$ cat src/rtl/hazard_scoreboard_ctrl_pkg.sv
// Shared types and constants for the pipeline hazard scoreboard.
// Holds forwarding codes, Tuse/Tnew encodings and the per-stage writer record.
package hazard_scoreboard_ctrl_pkg;

    localparam int unsigned REG_W  = 5;
    localparam int unsigned TNEW_W = 2;
    localparam int unsigned SEL_W  = 2;

    localparam logic [SEL_W-1:0]  FWD_GRF = 2'd0;
    localparam logic [SEL_W-1:0]  FWD_E   = 2'd1;
    localparam logic [SEL_W-1:0]  FWD_M   = 2'd2;
    localparam logic [SEL_W-1:0]  FWD_W   = 2'd3;

    localparam logic [TNEW_W-1:0] TUSE_NONE = 2'd3;
    localparam logic [TNEW_W-1:0] TNEW_LOAD = 2'd2;
    localparam logic [TNEW_W-1:0] TNEW_ALU  = 2'd1;

    typedef struct packed {
        logic              valid;
        logic [REG_W-1:0]  wa;
        logic [TNEW_W-1:0] tnew;
    } slot_t;

    // Advance a record by one stage: tnew counts down and sticks at zero.
    function automatic slot_t age_slot(input slot_t s);
        slot_t r;
        r = s;
        if (s.tnew != '0) begin
            r.tnew = s.tnew - TNEW_W'(1);
        end
        return r;
    endfunction

endpackage

$ cat src/rtl/hazard_scoreboard_ctrl_if.sv
// D-stage request / hazard-response bundle between the decode stage and the hazard controller.
interface hazard_scoreboard_ctrl_if;
    import hazard_scoreboard_ctrl_pkg::*;

    logic              d_valid;
    logic [REG_W-1:0]  d_rs;
    logic [REG_W-1:0]  d_rt;
    logic [TNEW_W-1:0] d_tuse_rs;
    logic [TNEW_W-1:0] d_tuse_rt;
    logic [REG_W-1:0]  d_wa;
    logic [TNEW_W-1:0] d_tnew;
    logic              d_md_start;
    logic              d_md_is_div;
    logic              d_md_use;

    logic              stall;
    logic              e_bubble;
    logic [SEL_W-1:0]  fwd_rs_sel;
    logic [SEL_W-1:0]  fwd_rt_sel;
    logic              md_busy;

    modport master (
        output d_valid, d_rs, d_rt, d_tuse_rs, d_tuse_rt, d_wa, d_tnew,
               d_md_start, d_md_is_div, d_md_use,
        input  stall, e_bubble, fwd_rs_sel, fwd_rt_sel, md_busy
    );

    modport slave (
        input  d_valid, d_rs, d_rt, d_tuse_rs, d_tuse_rt, d_wa, d_tnew,
               d_md_start, d_md_is_div, d_md_use,
        output stall, e_bubble, fwd_rs_sel, fwd_rt_sel, md_busy
    );

endinterface

$ cat src/rtl/hazard_src_check.sv
// Resolves one D-stage source operand against the E/M/W writer records.
// Nearest matching stage wins; it either forwards (tnew 0) or demands a stall (tnew > tuse).
module hazard_src_check
    import hazard_scoreboard_ctrl_pkg::*;
(
    input  logic [REG_W-1:0]  src,
    input  logic [TNEW_W-1:0] tuse,
    input  slot_t             slot_e,
    input  slot_t             slot_m,
    input  slot_t             slot_w,
    output logic              stall_src_c,
    output logic [SEL_W-1:0]  fwd_sel_c
);

    logic              used_c;
    logic              hit_e_c;
    logic              hit_m_c;
    logic              hit_w_c;
    logic              hit_c;
    logic [TNEW_W-1:0] tnew_c;
    logic [SEL_W-1:0]  code_c;

    assign used_c  = (src != '0) && (tuse != TUSE_NONE);
    assign hit_e_c = used_c && slot_e.valid && (slot_e.wa == src);
    assign hit_m_c = used_c && slot_m.valid && (slot_m.wa == src);
    assign hit_w_c = used_c && slot_w.valid && (slot_w.wa == src);

    // Priority select of the youngest writer; older matches are shadowed.
    always_comb begin
        hit_c  = 1'b0;
        tnew_c = '0;
        code_c = FWD_GRF;
        if (hit_e_c) begin
            hit_c  = 1'b1;
            tnew_c = slot_e.tnew;
            code_c = FWD_E;
        end else if (hit_m_c) begin
            hit_c  = 1'b1;
            tnew_c = slot_m.tnew;
            code_c = FWD_M;
        end else if (hit_w_c) begin
            hit_c  = 1'b1;
            tnew_c = slot_w.tnew;
            code_c = FWD_W;
        end
    end

    assign stall_src_c = hit_c && (tnew_c > tuse);
    assign fwd_sel_c   = (hit_c && (tnew_c == '0)) ? code_c : FWD_GRF;

endmodule

$ cat src/rtl/hazard_scoreboard_ctrl.sv
// Central hazard controller: E/M/W writer scoreboard, stall/bubble generation,
// D-stage forwarding selects and the mult/div busy window.
module hazard_scoreboard_ctrl
    import hazard_scoreboard_ctrl_pkg::*;
#(
    parameter int unsigned MULT_CYCLES = 5,
    parameter int unsigned DIV_CYCLES  = 10,
    parameter int unsigned CNT_W       = 4
) (
    input  logic                   clk,
    input  logic                   reset_n,
    hazard_scoreboard_ctrl_if.slave hif
);

    slot_t             slot_e_q, slot_e_d;
    slot_t             slot_m_q, slot_m_d;
    slot_t             slot_w_q, slot_w_d;
    logic              e_md_q, e_md_d;
    logic              e_md_div_q, e_md_div_d;
    logic [CNT_W-1:0]  md_cnt_q, md_cnt_d;

    logic              stall_rs_c, stall_rt_c;
    logic [SEL_W-1:0]  fwd_rs_c, fwd_rt_c;
    logic              md_busy_c;
    logic              md_stall_c;
    logic              stall_c;
    logic              issue_c;

    hazard_src_check u_rs_check (
        .src         (hif.d_rs),
        .tuse        (hif.d_tuse_rs),
        .slot_e      (slot_e_q),
        .slot_m      (slot_m_q),
        .slot_w      (slot_w_q),
        .stall_src_c (stall_rs_c),
        .fwd_sel_c   (fwd_rs_c)
    );

    hazard_src_check u_rt_check (
        .src         (hif.d_rt),
        .tuse        (hif.d_tuse_rt),
        .slot_e      (slot_e_q),
        .slot_m      (slot_m_q),
        .slot_w      (slot_w_q),
        .stall_src_c (stall_rt_c),
        .fwd_sel_c   (fwd_rt_c)
    );

    // An md start sitting in E has not loaded the counter yet, so it counts as busy too.
    assign md_busy_c  = (md_cnt_q != '0) || e_md_q;
    assign md_stall_c = hif.d_md_use && md_busy_c;
    assign stall_c    = hif.d_valid && (stall_rs_c || stall_rt_c || md_stall_c);
    assign issue_c    = hif.d_valid && !stall_c;

    always_comb begin
        slot_m_d   = age_slot(slot_e_q);
        slot_w_d   = age_slot(slot_m_q);
        slot_e_d   = '0;
        e_md_d     = 1'b0;
        e_md_div_d = 1'b0;
        md_cnt_d   = md_cnt_q;

        if (issue_c) begin
            slot_e_d.valid = (hif.d_wa != '0);
            slot_e_d.wa    = hif.d_wa;
            slot_e_d.tnew  = hif.d_tnew;
            e_md_d         = hif.d_md_start;
            e_md_div_d     = hif.d_md_start && hif.d_md_is_div;
        end

        if (e_md_q) begin
            md_cnt_d = e_md_div_q ? CNT_W'(DIV_CYCLES) : CNT_W'(MULT_CYCLES);
        end else if (md_cnt_q != '0) begin
            md_cnt_d = md_cnt_q - CNT_W'(1);
        end
    end

    always_ff @(posedge clk or negedge reset_n) begin
        if (!reset_n) begin
            slot_e_q   <= '0;
            slot_m_q   <= '0;
            slot_w_q   <= '0;
            e_md_q     <= 1'b0;
            e_md_div_q <= 1'b0;
            md_cnt_q   <= '0;
        end else begin
            slot_e_q   <= slot_e_d;
            slot_m_q   <= slot_m_d;
            slot_w_q   <= slot_w_d;
            e_md_q     <= e_md_d;
            e_md_div_q <= e_md_div_d;
            md_cnt_q   <= md_cnt_d;
        end
    end

    assign hif.stall      = stall_c;
    assign hif.e_bubble   = stall_c;
    assign hif.fwd_rs_sel = fwd_rs_c;
    assign hif.fwd_rt_sel = fwd_rt_c;
    assign hif.md_busy    = md_busy_c;

endmodule

$ cat src/flat_wrapper.sv
// flat-port wrapper written by rule: the top's interface ports become plain ports
module hazard_scoreboard_ctrl_flat import hazard_scoreboard_ctrl_pkg::*;
#(
    parameter int unsigned MULT_CYCLES = 5,
    parameter int unsigned DIV_CYCLES  = 10,
    parameter int unsigned CNT_W       = 4
)
  (clk, reset_n, hif_d_valid, hif_d_rs, hif_d_rt, hif_d_tuse_rs, hif_d_tuse_rt, hif_d_wa, hif_d_tnew, hif_d_md_start, hif_d_md_is_div, hif_d_md_use, hif_stall, hif_e_bubble, hif_fwd_rs_sel, hif_fwd_rt_sel, hif_md_busy);
  hazard_scoreboard_ctrl_if hif_i ();
  input  logic clk;
  input  logic reset_n;
  input wire logic [$bits(hif_i.d_valid)-1:0] hif_d_valid;
  input wire logic [$bits(hif_i.d_rs)-1:0] hif_d_rs;
  input wire logic [$bits(hif_i.d_rt)-1:0] hif_d_rt;
  input wire logic [$bits(hif_i.d_tuse_rs)-1:0] hif_d_tuse_rs;
  input wire logic [$bits(hif_i.d_tuse_rt)-1:0] hif_d_tuse_rt;
  input wire logic [$bits(hif_i.d_wa)-1:0] hif_d_wa;
  input wire logic [$bits(hif_i.d_tnew)-1:0] hif_d_tnew;
  input wire logic [$bits(hif_i.d_md_start)-1:0] hif_d_md_start;
  input wire logic [$bits(hif_i.d_md_is_div)-1:0] hif_d_md_is_div;
  input wire logic [$bits(hif_i.d_md_use)-1:0] hif_d_md_use;
  output wire logic [$bits(hif_i.stall)-1:0] hif_stall;
  output wire logic [$bits(hif_i.e_bubble)-1:0] hif_e_bubble;
  output wire logic [$bits(hif_i.fwd_rs_sel)-1:0] hif_fwd_rs_sel;
  output wire logic [$bits(hif_i.fwd_rt_sel)-1:0] hif_fwd_rt_sel;
  output wire logic [$bits(hif_i.md_busy)-1:0] hif_md_busy;
  assign hif_i.d_valid = hif_d_valid;
  assign hif_i.d_rs = hif_d_rs;
  assign hif_i.d_rt = hif_d_rt;
  assign hif_i.d_tuse_rs = hif_d_tuse_rs;
  assign hif_i.d_tuse_rt = hif_d_tuse_rt;
  assign hif_i.d_wa = hif_d_wa;
  assign hif_i.d_tnew = hif_d_tnew;
  assign hif_i.d_md_start = hif_d_md_start;
  assign hif_i.d_md_is_div = hif_d_md_is_div;
  assign hif_i.d_md_use = hif_d_md_use;
  assign hif_stall = hif_i.stall;
  assign hif_e_bubble = hif_i.e_bubble;
  assign hif_fwd_rs_sel = hif_i.fwd_rs_sel;
  assign hif_fwd_rt_sel = hif_i.fwd_rt_sel;
  assign hif_md_busy = hif_i.md_busy;
  hazard_scoreboard_ctrl #(.MULT_CYCLES(MULT_CYCLES), .DIV_CYCLES(DIV_CYCLES), .CNT_W(CNT_W)) u_core (.clk(clk), .reset_n(reset_n), .hif(hif_i));
endmodule
$ cat config.mk
export PLATFORM = asap7
export DESIGN_NAME = hazard_scoreboard_ctrl_flat
export DESIGN_NICKNAME = d
export VERILOG_FILES = /design/src/rtl/hazard_scoreboard_ctrl_pkg.sv /design/src/rtl/hazard_scoreboard_ctrl_if.sv /design/src/rtl/hazard_src_check.sv /design/src/rtl/hazard_scoreboard_ctrl.sv /design/src/flat_wrapper.sv
export SDC_FILE = /design/constraint.sdc
export NUM_CORES = 1
export LEC_CHECK = 0
export BUFFER_PORTS_ARGS = -buffer_cell BUFx2_ASAP7_75t_R
export CAP_MARGIN = 40
export CORE_AREA = 0.5 0.5 8.9 9.1
export CORNER = TC
export CTS_BUF_LIST = BUFx8_ASAP7_75t_R BUFx16f_ASAP7_75t_R
export CTS_CLUSTER_DIAMETER = 15
export DETAILED_ROUTE_END_ITERATION = 10
export DIE_AREA = 0 0 9.4 9.6
export GPL_TIMING_DRIVEN = 0
export PLACE_DENSITY = 0.73
export SYNTH_ARGS = -nofsm -noshare
export SYNTH_HDL_FRONTEND = slang
export SYNTH_SLANG_ARGS = --single-unit
$ cat constraint.sdc
# times in ps, capacitances in fF
create_clock -name clk -period 350 [get_ports clk]
set_clock_uncertainty 10 [all_clocks]
set_input_delay 0 -clock clk [delete_from_list [all_inputs] [get_ports clk]]
set_output_delay 0 -clock clk [all_outputs]
set_load 2 [all_outputs]
==> metrics.md, run 1 <==
| Metric | Value |
|---|---|
| Slowest stage cell on the critical path | `DFFASRHQNx1` |
| GP Congestion | `0.538` |
| Peak VDD IR | `2.40 mV` |
| Timing-limited maximum frequency | `2330 MHz` |
| FP Rows | `31` |
| Final Setup Violations | `16` |
| #FFs+latches synth | `30` |
| Share of post-route cells with drive strength above 1 | `0.490` |
| Core Region | `69.6 um^2` |
| Fin area | `38.5 um^2` |
| Initial Util | `0.390` |
| LEAKAGE | `29.8 nW` |
| Post-Route Setup TNS | `-611 ps` |
| Max-slew violation count | `0` |
| Final WS setup | `-78.4 ps` |
| Worst hold margin | `4.56 ps` |
| Cells after Synth | `183` |
| Crit path launch type | `flip-flop` |
| Vias in the first global route | `2065` |
| Cell variety after synth | `34` |
| CTS tree | `done` |
| Max-cap violations | `0` |
| Antenna-violating nets left | `0` |
| Crit path capture type | `primary output` |
| Register area | `11.4 um^2` |
| DIE WIDTH | `9.40 um` |
| Post-detail-place hpwl | `380 um` |
| Synth-to-layout area growth | `41.8%` |
| Layout Nets | `332` |
| Post-layout minimum cycle time | `428 ps` |
| Power consumption | `317 uW` |
| Pwr Density | `8240 nW/um^2` |
| Multi-input gate area | `14.1 um^2` |
| Hold Crit Class | `in2reg` |
| Total placed instance area | `32.6 um^2` |
| Routed length per instance | `1.48 um` |
| Sequential area share after synthesis | `0.419` |
| Crit-path max FO | `3` |
| Post-Layout Cell Count | `368` |
| Gr usage total | `0.0778` |
| Fraction of registers with async set/reset | `1.00` |
| Final hold violations | `0` |
| Slew HR | `0.601` |
| Yosys Warn Count | `1` |
| Internal reg-to-reg setup slack | `-48 ps` |
| Violated checks | `negative setup slack` |
| Maximum buffer depth of the clock tree | `2` |
| Post-Syn Area | `27.1 um^2` |
| IO buf count | `33` |
| CTS Buf Count | `5` |
| Slew @ Worst Pin | `128 ps` |
| Critical path buffers and inverters | `3` |
| 1st-pass router iterations | `3` |
| Number of fill cells in the layout | `338` |
| Pre-CTS WS | `-41.3 ps` |
| RSZ-0062 raised after global routing | `true` |
| Layout Utilization | `0.553` |
| Family with the most delay on the worst path | `simple AND/OR/NAND/NOR gates` |
| Status | `finished, violations left` |
| Worst path required time | `340 ps` |
| Fraction of the cycle the final worst path needs | `1.22` |
| Diodes inserted | `0` |
| Wirelength, routed | `543 um` |
| Top-level I/O count | `34` |
| Root buf cell | `BUFx8` |
| First-pass GRT wire length | `868 um` |
| Via count | `2126` |
| Total grt overflow | `0` |
| Pin count of the biggest net entering global routing | `31` |
| Htree depth | `2` |
| CP arrival | `418 ps` |
| Area of the die | `90.2 um^2` |
| Vias per cell | `5.78` |
| CP Cell Sequence | `XNOR2x1, OR5x1, OR4x1, OA211x2, OR4x1, OA211x2, BUFx6f, AOI21x1, BUFx3, BUFx6f` |
| Mean Syn Cell Area | `0.148 um^2` |
| Placed cells | `307` |
| Worst-path clk slew | `14 ps` |
| Ys flop type | `DFFASRHQNx1` |
| Slowest stage delay, CP | `67 ps` |
| WS Path Type | `reg2out` |
| Worst skew pair latency | `46 ps` |
| Clk sink count | `30` |
| Iter 0 DRT Violations | `35` |
| Die height | `9.60 um` |
| # DRC | `0` |
[sequential cells by signal, indices dropped and copies added (netlist names)]
signal             cells
u_core.slot_w_q        8
u_core.slot_e_q        8
u_core.md_cnt_q        4
u_core.e_md_q          1
u_core.e_md_div_q      1
u_core.slot_m_q        8
[synth_stat cells (3+ instances only)]
cell	n	area share
AND4x2	9	0.039
BUFx2	3	0.0081
AND2x2	7	0.023
NOR2x1	4	0.013
AOI21x1	3	0.013
DFFASRHQNx1	30	0.42
AO21x1	13	0.042
AND3x1	5	0.016
NAND2x1	9	0.029
OR4x1	8	0.030
INVx1	26	0.042
OA211x2	7	0.030
XNOR2x2	4	0.024
OR5x1	4	0.017
XOR2x2	12	0.071
OA21x2	4	0.015
XNOR2x1	7	0.045
AND4x1	4	0.015
AND5x1	4	0.017
[final timing paths]
check                              startpoint                  to  depth (start not counted)
max in group asynchronous             reset_n  u_core.slot_m_q[1]                          4
min in group asynchronous             reset_n  u_core.slot_w_q[6]                          4
max                        u_core.slot_w_q[3]           hif_stall                         10
max reg2reg                u_core.slot_e_q[3]  u_core.slot_e_q[2]                         12
min                               hif_d_valid   u_core.e_md_div_q                          4
min reg2reg                u_core.slot_m_q[7]  u_core.slot_w_q[7]                          1
[layout make-up]
cell class | instances | area share
multi-input cells | 120 | 0.366
flip-flops and latches | 30 | 0.296
repair buffers | 86 | 0.182
well taps | 62 | 0.0470
tie cells | 30 | 0.0341
inverters | 26 | 0.0299
clock buffers | 6 | 0.0273
plain buffers | 6 | 0.0159
clock inverters | 2 | 0.00265
[layout by cell type, fill, tap and decap left out, types with 7 or more instances in the layout]
| cell type | count |
|---|---|
| XNOR2x1 | 7 |
| TIEHIx1 | 30 |
| INVx1 | 26 |
| AND2x2 | 7 |
| AND4x2 | 9 |
| OA211x2 | 7 |
| XOR2x2 | 12 |
| AO21x1 | 13 |
| DFFASRHQNx1 | 30 |
| BUFx3 | 21 |
| BUFx2 | 63 |
| NAND2x1 | 9 |
| BUFx6f | 8 |
| OR4x1 | 8 |
[repair_timing]
action / 4_1_cts / 5_1_grt
resized for setup: 11 / 3
setup buffers: 18 / 3
hold endpoints to repair: 40 / 0
gates cloned: 0 / 0
hold buffers: 33 / 0
setup endpoints to repair: 16 / 16
pin swaps: 16 / 17
[kinds of logic after synthesis]
group,count (synthesis),synth area share
AO/OA/AOI/OAI,34,0.137
adder cells (fa/ha/maj),1,0.00484
AND/OR/NAND/NOR,62,0.235
buffers and inverters,32,0.0629
other,1,0.00161
XOR/XNOR,23,0.140
flip-flops,30,0.419
[per-layer routing]
metal  vias to the layer above  wire length (um)  global-route usage
M3                          88               296               0.176
M7                           -                 0                   0
M5                           0                16              0.0228
M6                           0                 0                   0
M1                         846                 -                   -
M4                          26                35              0.0188
M2                        1166               195               0.158
[worst reg2reg max path, stage delays in order (launching register included)]
cell and delay, ps:
DFFASRHQNx1 68, BUFx3 27, XOR2x2 32, AND5x1 41
AND4x1 32, BUFx3 23, BUFx6f 20, AOI21x1 12
OAI21x1 12, MAJx2 30, BUFx6f 22, BUFx6f 18
AND4x2 33
[power by group]
group	switching, mW	total [mW]	internal, mW	leakage, nW
clock network	0.0356	0.0947	0.0591	1.51
registers	0.0148	0.107	0.0923	4.63
logic	0.0490	0.115	0.0662	23.7
(Power assumes the default switching activity.)
==> run 2, diff against run 1 <==
Settings changed: CORE_AREA 0.5 0.5 8.9 9.1 to 0.5 0.5 10.2 10.4, DIE_AREA 0 0 9.4 9.6 to 0 0 10.7 10.9, PLACE_DENSITY 0.73 to 0.61.
==> metrics.md, run 2 (synthesis gave the netlist of run 1 again) <==
| Metric | Value |
|---|---|
| Iter 0 DRT Violations | `30 (-14%)` |
| Initial Util | `0.290 (-0.0994)` |
| Pre-CTS WS | `-39.0 ps (+2.37 ps)` |
| Placed cells | `317 (+3.3%)` |
| Final WS setup | `-79.5 ps (-1.15 ps)` |
| Crit-path max FO | `3 (unchanged)` |
| Commonest non-fill, non-tap cells in the layout | `63 x BUFx2, 30 x DFFASRHQNx1, 30 x TIEHIx1, 25 x INVx1, 22 x BUFx3` |
| First-pass GRT wire length | `935 um (+7.7%)` |
| Busiest layer in global routing | `M3` |
| Vias in the first global route | `2173 (+5.2%)` |
| Worst skew pair latency | `47 ps (about the same)` |
| Final Setup Violations | `16 (unchanged)` |
| Wirelength, routed | `561 um (+3.3%)` |
| GR Util M2 | `0.129 (-0.0290)` |
| Post-Layout Cell Count | `381 (+3.5%)` |
| Htree depth | `2 (unchanged)` |
| Slew HR | `0.596 (-0.00546)` |
| GP Congestion | `0.530 (-1.4%)` |
| Gr usage total | `0.0633 (-0.0146)` |
| Max-cap violations | `0 (unchanged)` |
| M4 routed WL | `28 um (-20%)` |
| Clk sink count | `30 (unchanged)` |
| RSZ-0062 raised after global routing | `true` |
| Total placed instance area | `32.9 um^2 (+0.89%)` |
| Hold Crit Class | `in2reg` |
| DIE WIDTH | `10.7 um (+14%)` |
| WS Path Type | `reg2out` |
| Die height | `10.9 um (+14%)` |
| Post-detail-place hpwl | `402 um (+6.0%)` |
| Crit path launch type | `flip-flop` |
| Fraction of the cycle the final worst path needs | `1.23 (+0.00329)` |
| Maximum buffer depth of the clock tree | `2 (unchanged)` |
| CTS Buf Count | `5 (unchanged)` |
| Total grt overflow | `0 (unchanged)` |
| CTS tree | `done` |
| Root buf cell | `BUFx8` |
| CP arrival | `420 ps (about the same)` |
| M3 GRT Util | `0.137 (-0.0384)` |
| Worst-path clk slew | `14 ps (about the same)` |
| LEAKAGE | `31.1 nW (+4.2%)` |
| 1st-pass router iterations | `2 (-1)` |
| Post-Route Setup TNS | `-762 ps (-151 ps)` |
| Routed length per instance | `1.47 um (-0.21%)` |
| Post-layout minimum cycle time | `430 ps (+1.15 ps)` |
| Area of the die | `117 um^2 (+29%)` |
| Diodes inserted | `0 (unchanged)` |
| Layout Utilization | `0.419 (-0.134)` |
| Setup crit start | `u_core.slot_e_q[3]` |
| Final hold violations | `0 (unchanged)` |
| Share of post-route cells with drive strength above 1 | `0.495 (+0.00495)` |
| Pin count of the biggest net entering global routing | `31 (unchanged)` |
| FP Rows | `36 (+16%)` |
| Core Region | `93.4 um^2 (+34%)` |
| Via count | `2134 (+0.38%)` |
| Power consumption | `311 uW (-1.9%)` |
| Top-level I/O count | `34 (unchanged)` |
| # DRC | `0 (unchanged)` |
| Antenna-violating nets left | `0 (unchanged)` |
| Max-slew violation count | `0 (unchanged)` |
| Timing-limited maximum frequency | `2330 MHz (-0.27%)` |
| Slew @ Worst Pin | `129 ps (+1.75 ps)` |
| R2r startpoint | `u_core.slot_e_q[3]` |
| Hold depth | `4 (unchanged)` |
| Crit path capture type | `primary output` |
| Status | `finished, violations left` |
| Registers with the most flip-flops | `u_core.slot_e_q x8, u_core.slot_m_q x8, u_core.slot_w_q x8` |
| Layout Nets | `335 (+0.90%)` |
| Pwr Density | `7950 nW/um^2 (-3.5%)` |
| Fin area | `39.1 um^2 (+1.7%)` |
| Worst path required time | `340 ps (about the same)` |
| WL M3 | `304 um (+2.7%)` |
| Synth-to-layout area growth | `44.1%` |
| Number of fill cells in the layout | `492 (+46%)` |
| Peak VDD IR | `2.11 mV (-12%)` |
| Violated checks | `negative setup slack` |
| Vias per cell | `5.60 (-3.0%)` |
| Commonest non-fill, non-tap cell in the layout | `BUFx2` |
| M4 Resource Use GR | `0.0149 (-0.00385)` |
| Routed M2 length | `208 um (+6.7%)` |
| Hold_sp | `hif_d_valid` |
| IO buf count | `33 (unchanged)` |
| Worst Reg-to-Reg Cells | `14 (+2)` |
| Worst hold margin | `2.47 ps (-2.09 ps)` |
## run 2: final timing paths
path                                      end  slack, ps
setup reg to reg           u_core.slot_e_q[3]        -70
hold / removal              u_core.e_md_div_q          2
min in group asynchronous  u_core.md_cnt_q[3]         10
max in group asynchronous  u_core.slot_m_q[4]        291
setup / recovery                    hif_stall        -80
hold reg to reg            u_core.slot_w_q[7]         42
## run 2: final cells by class
cell class / count / area (um^2) / share of cell area
tap: 72 / 2.10 / 0.0537
tie: 30 / 1.31 / 0.0336
sequential: 30 / 11.4 / 0.291
clock buffer: 5 / 0.875 / 0.0224
clock inverter: 3 / 0.190 / 0.00485
multi-input combinational: 120 / 14.0 / 0.358
buffer: 6 / 0.612 / 0.0157
timing repair buffer: 89 / 7.48 / 0.191
inverter: 26 / 1.15 / 0.0295
## run 2: power breakdown
| group | switching [mW] | internal, mW |
|---|---|---|
| logic | 0.0491 | 0.0664 |
| registers | 0.0144 | 0.0922 |
| clock network | 0.0377 | 0.0510 |
| total | 0.101 | 0.210 |
## run 2: metal layers
layer  up-vias  share of wire
M7           -              0
M6           0              0
M5           0          0.036
M4          22          0.050
M3          75           0.54
M2        1186           0.37
M1         851              -
## run 2: timing repair
item	4_1_cts	5_1_grt
setup buffers	18	5
hold endpoints to repair	40	0
resized for setup	16	3
pin swaps	15	14
hold buffers	33	0
endpoints found under the setup margin	15	16
cloned	1	0
## run 2: worst max-delay path: stages, from the launching register on
cell,delay (ps)
DFFASRHQNx1,66
XNOR2x2,41
OR4x1,43
BUFx3,24
OA31x2,23
OA211x2,35
OR4x1,32
OA211x2,40
BUFx6f,20
AOI21x1,13
BUFx3,20
BUFx6f,15
==> run 3, diff against run 2 <==
Settings changed: CORE_AREA 0.5 0.5 10.2 10.4 to 0.5 0.5 12.9 8.2, DIE_AREA 0 0 10.7 10.9 to 0 0 13.4 8.7, PLACE_DENSITY 0.61 to 0.62, SETUP_SLACK_MARGIN set to 40.0.
==> metrics.md, run 3 (synthesis gave the netlist of run 1 again) <==
| Metric | Value |
|---|---|
| Hold Crit Class | `in2reg` |
| Fraction of the cycle the final worst path needs | `1.22 (-0.0113)` |
| Layout Utilization | `0.409 (-0.00970)` |
| CP Cell Sequence | `XNOR2x1, OR5x1, OR4x1, OA211x2, OR4x1, OA211x2, BUFx6f, AOI21x1, BUFx3, BUFx6f` |
| Iter 0 DRT Violations | `29 (-3.3%)` |
| Commonest non-fill, non-tap cells in the layout | `63 x BUFx2, 30 x DFFASRHQNx1, 30 x TIEHIx1, 26 x BUFx3, 25 x INVx1` |
| Worst path required time | `340 ps (about the same)` |
| Core Region | `93.1 um^2 (-0.37%)` |
| LEAKAGE | `29.5 nW (-5.2%)` |
| Final Setup Violations | `16 (unchanged)` |
| Htree depth | `2 (unchanged)` |
| Vias per cell | `6.18 (+10%)` |
| GP Congestion | `0.524 (-1.2%)` |
| Timing-limited maximum frequency | `2350 MHz (+0.93%)` |
| FP Rows | `28 (-22%)` |
| Root buf cell | `BUFx8` |
| Diodes inserted | `0 (unchanged)` |
| First-pass GRT wire length | `991 um (+6.0%)` |
| Crit path capture type | `primary output` |
| Slowest stage delay, CP | `67 ps (about the same)` |
| Layout Nets | `333 (-0.60%)` |
| Registers with the most flip-flops | `u_core.slot_e_q x8, u_core.slot_m_q x8, u_core.slot_w_q x8` |
| Final WS setup | `-75.6 ps (+3.95 ps)` |
| Violated checks | `negative setup slack` |
| Worst skew pair latency | `47 ps (about the same)` |
| Pwr Density | `8170 nW/um^2 (+2.7%)` |
| Via count | `2237 (+4.8%)` |
| Post-layout minimum cycle time | `426 ps (-3.95 ps)` |
| CTS Buf Count | `5 (unchanged)` |
| Family with the most delay on the worst path | `simple AND/OR/NAND/NOR gates` |
| Crit path launch type | `flip-flop` |
| Pin count of the biggest net entering global routing | `31 (unchanged)` |
| DIE WIDTH | `13.4 um (+25%)` |
| Vias in the first global route | `2104 (-3.2%)` |
| Top-level I/O count | `34 (unchanged)` |
| Synth-to-layout area growth | `40.2%` |
| Status | `finished, violations left` |
| Peak VDD IR | `2.27 mV (+7.8%)` |
| Crit-path max FO | `3 (unchanged)` |
| Pre-CTS WS | `-41.3 ps (-2.36 ps)` |
| Post-detail-place hpwl | `437 um (+8.8%)` |
| IO buf count | `33 (unchanged)` |
| Slew @ Worst Pin | `138 ps (+8.86 ps)` |
| Max-slew violation count | `0 (unchanged)` |
| Share of post-route cells with drive strength above 1 | `0.493 (-0.00168)` |
| Routed length per instance | `1.70 um (+15%)` |
| Wirelength, routed | `614 um (+9.4%)` |
| Gr usage total | `0.0683 (+0.00505)` |
| CTS tree | `done` |
| WL M3 | `255 um (-16%)` |
| # DRC | `0 (unchanged)` |
| CP arrival | `416 ps (-4 ps)` |
| Slowest stage cell on the critical path | `DFFASRHQNx1` |
| Critical path buffers and inverters | `3 (-1)` |
| Worst-path clk slew | `14 ps (about the same)` |
| Routed M2 length | `278 um (+34%)` |
| Antenna-violating nets left | `0 (unchanged)` |
| Final hold violations | `0 (unchanged)` |
| Initial Util | `0.292 (+0.00109)` |
| Area of the die | `117 um^2 (about the same)` |
| Max-cap violations | `0 (unchanged)` |
| M4 routed WL | `68 um (+140%)` |
| Commonest non-fill, non-tap cell in the layout | `BUFx2` |
| Maximum buffer depth of the clock tree | `2 (unchanged)` |
| Total grt overflow | `0 (unchanged)` |
| RSZ-0062 raised after global routing | `true` |
| 1st-pass router iterations | `3 (+1)` |
| Slew HR | `0.568 (-0.0277)` |
| Die height | `8.70 um (-20%)` |
| Clk sink count | `30 (unchanged)` |
| WS Path Type | `reg2out` |
## run 3: cell count changes in the layout (fill, tap and decap cells not counted), sizes merged
cell / previous run / this run
BUF: 100 / 98
INV: 29 / 28
## run 3: per-stage QoR
stage	std cells	area (um^2)	power (mW)	TNS [ps]	hold WS (ps)
floorplan	212	28.4	0.183	-15.3	-31.2
global placement	301	32.5	0.205	-238	12.4
detailed placement	301	32.5	0.206	-238	12.3
CTS	360	37.9	0.310	-620	0.896
global route	362	38.1	0.322	-771	2.06
finish	362	38.1	0.311	-629	0.745
## run 3: layout make-up
class / instances / area, um^2
fillers: 473 / 55.0
multi-input cells: 120 / 14.0
flip-flops and latches: 30 / 11.4
repair buffers: 87 / 6.95
well taps: 56 / 1.63
tie cells: 30 / 1.31
inverters: 26 / 1.15
clock buffers: 5 / 0.875
plain buffers: 6 / 0.612
clock inverters: 2 / 0.117
## run 3: what timing repair did
action	4_1_cts	5_1_grt
pin swaps	10	16
setup endpoints to repair	16	16
cloned	0	0
resized for setup	10	1
hold endpoints to repair	40	0
hold buffers	32	0
setup buffers	20	2
## run 3: worst reg2reg max path, stage by stage (launching register included)
cell and delay, ps:
DFFASRHQNx1 65, BUFx3 28, XOR2x2 32, AND5x1 40, AND4x1 33, BUFx3 23, BUFx3 19, AOI21x1 10
OAI21x1 11, MAJx2 29, BUFx6f 22, BUFx12f 17, AND4x2 35
## run 3: report_power, final
part	total, mW	internal, mW	switching [mW]
Combinational	0.116	0.0661	0.0503
Sequential	0.107	0.0922	0.0151
Clock	0.0870	0.0499	0.0371
## run 3: final timing paths
path | startpoint | endpoint | slack, ps | cells past startpoint
worst max-delay path | u_core.slot_w_q[3] | hif_stall | -76 | 10
worst min-delay path | hif_d_md_is_div | u_core.e_md_div_q | 0.7 | 4
worst max register to register | u_core.slot_e_q[4] | u_core.slot_e_q[7] | -42 | 12
worst min register to register | u_core.slot_m_q[7] | u_core.slot_w_q[7] | 43 | 1
max in group asynchronous | reset_n | u_core.slot_m_q[1] | 285 | 4
min in group asynchronous | reset_n | u_core.md_cnt_q[3] | 8 | 4
## run 3: routing by layer
metal  track usage  part of all wire  vias up
M7               0                 0        -
M6               0                 0        0
M5          0.0157             0.020        0
M4          0.0227              0.11       24
M3           0.116              0.42      142
M2           0.182              0.45     1226
M1               -                 -      845
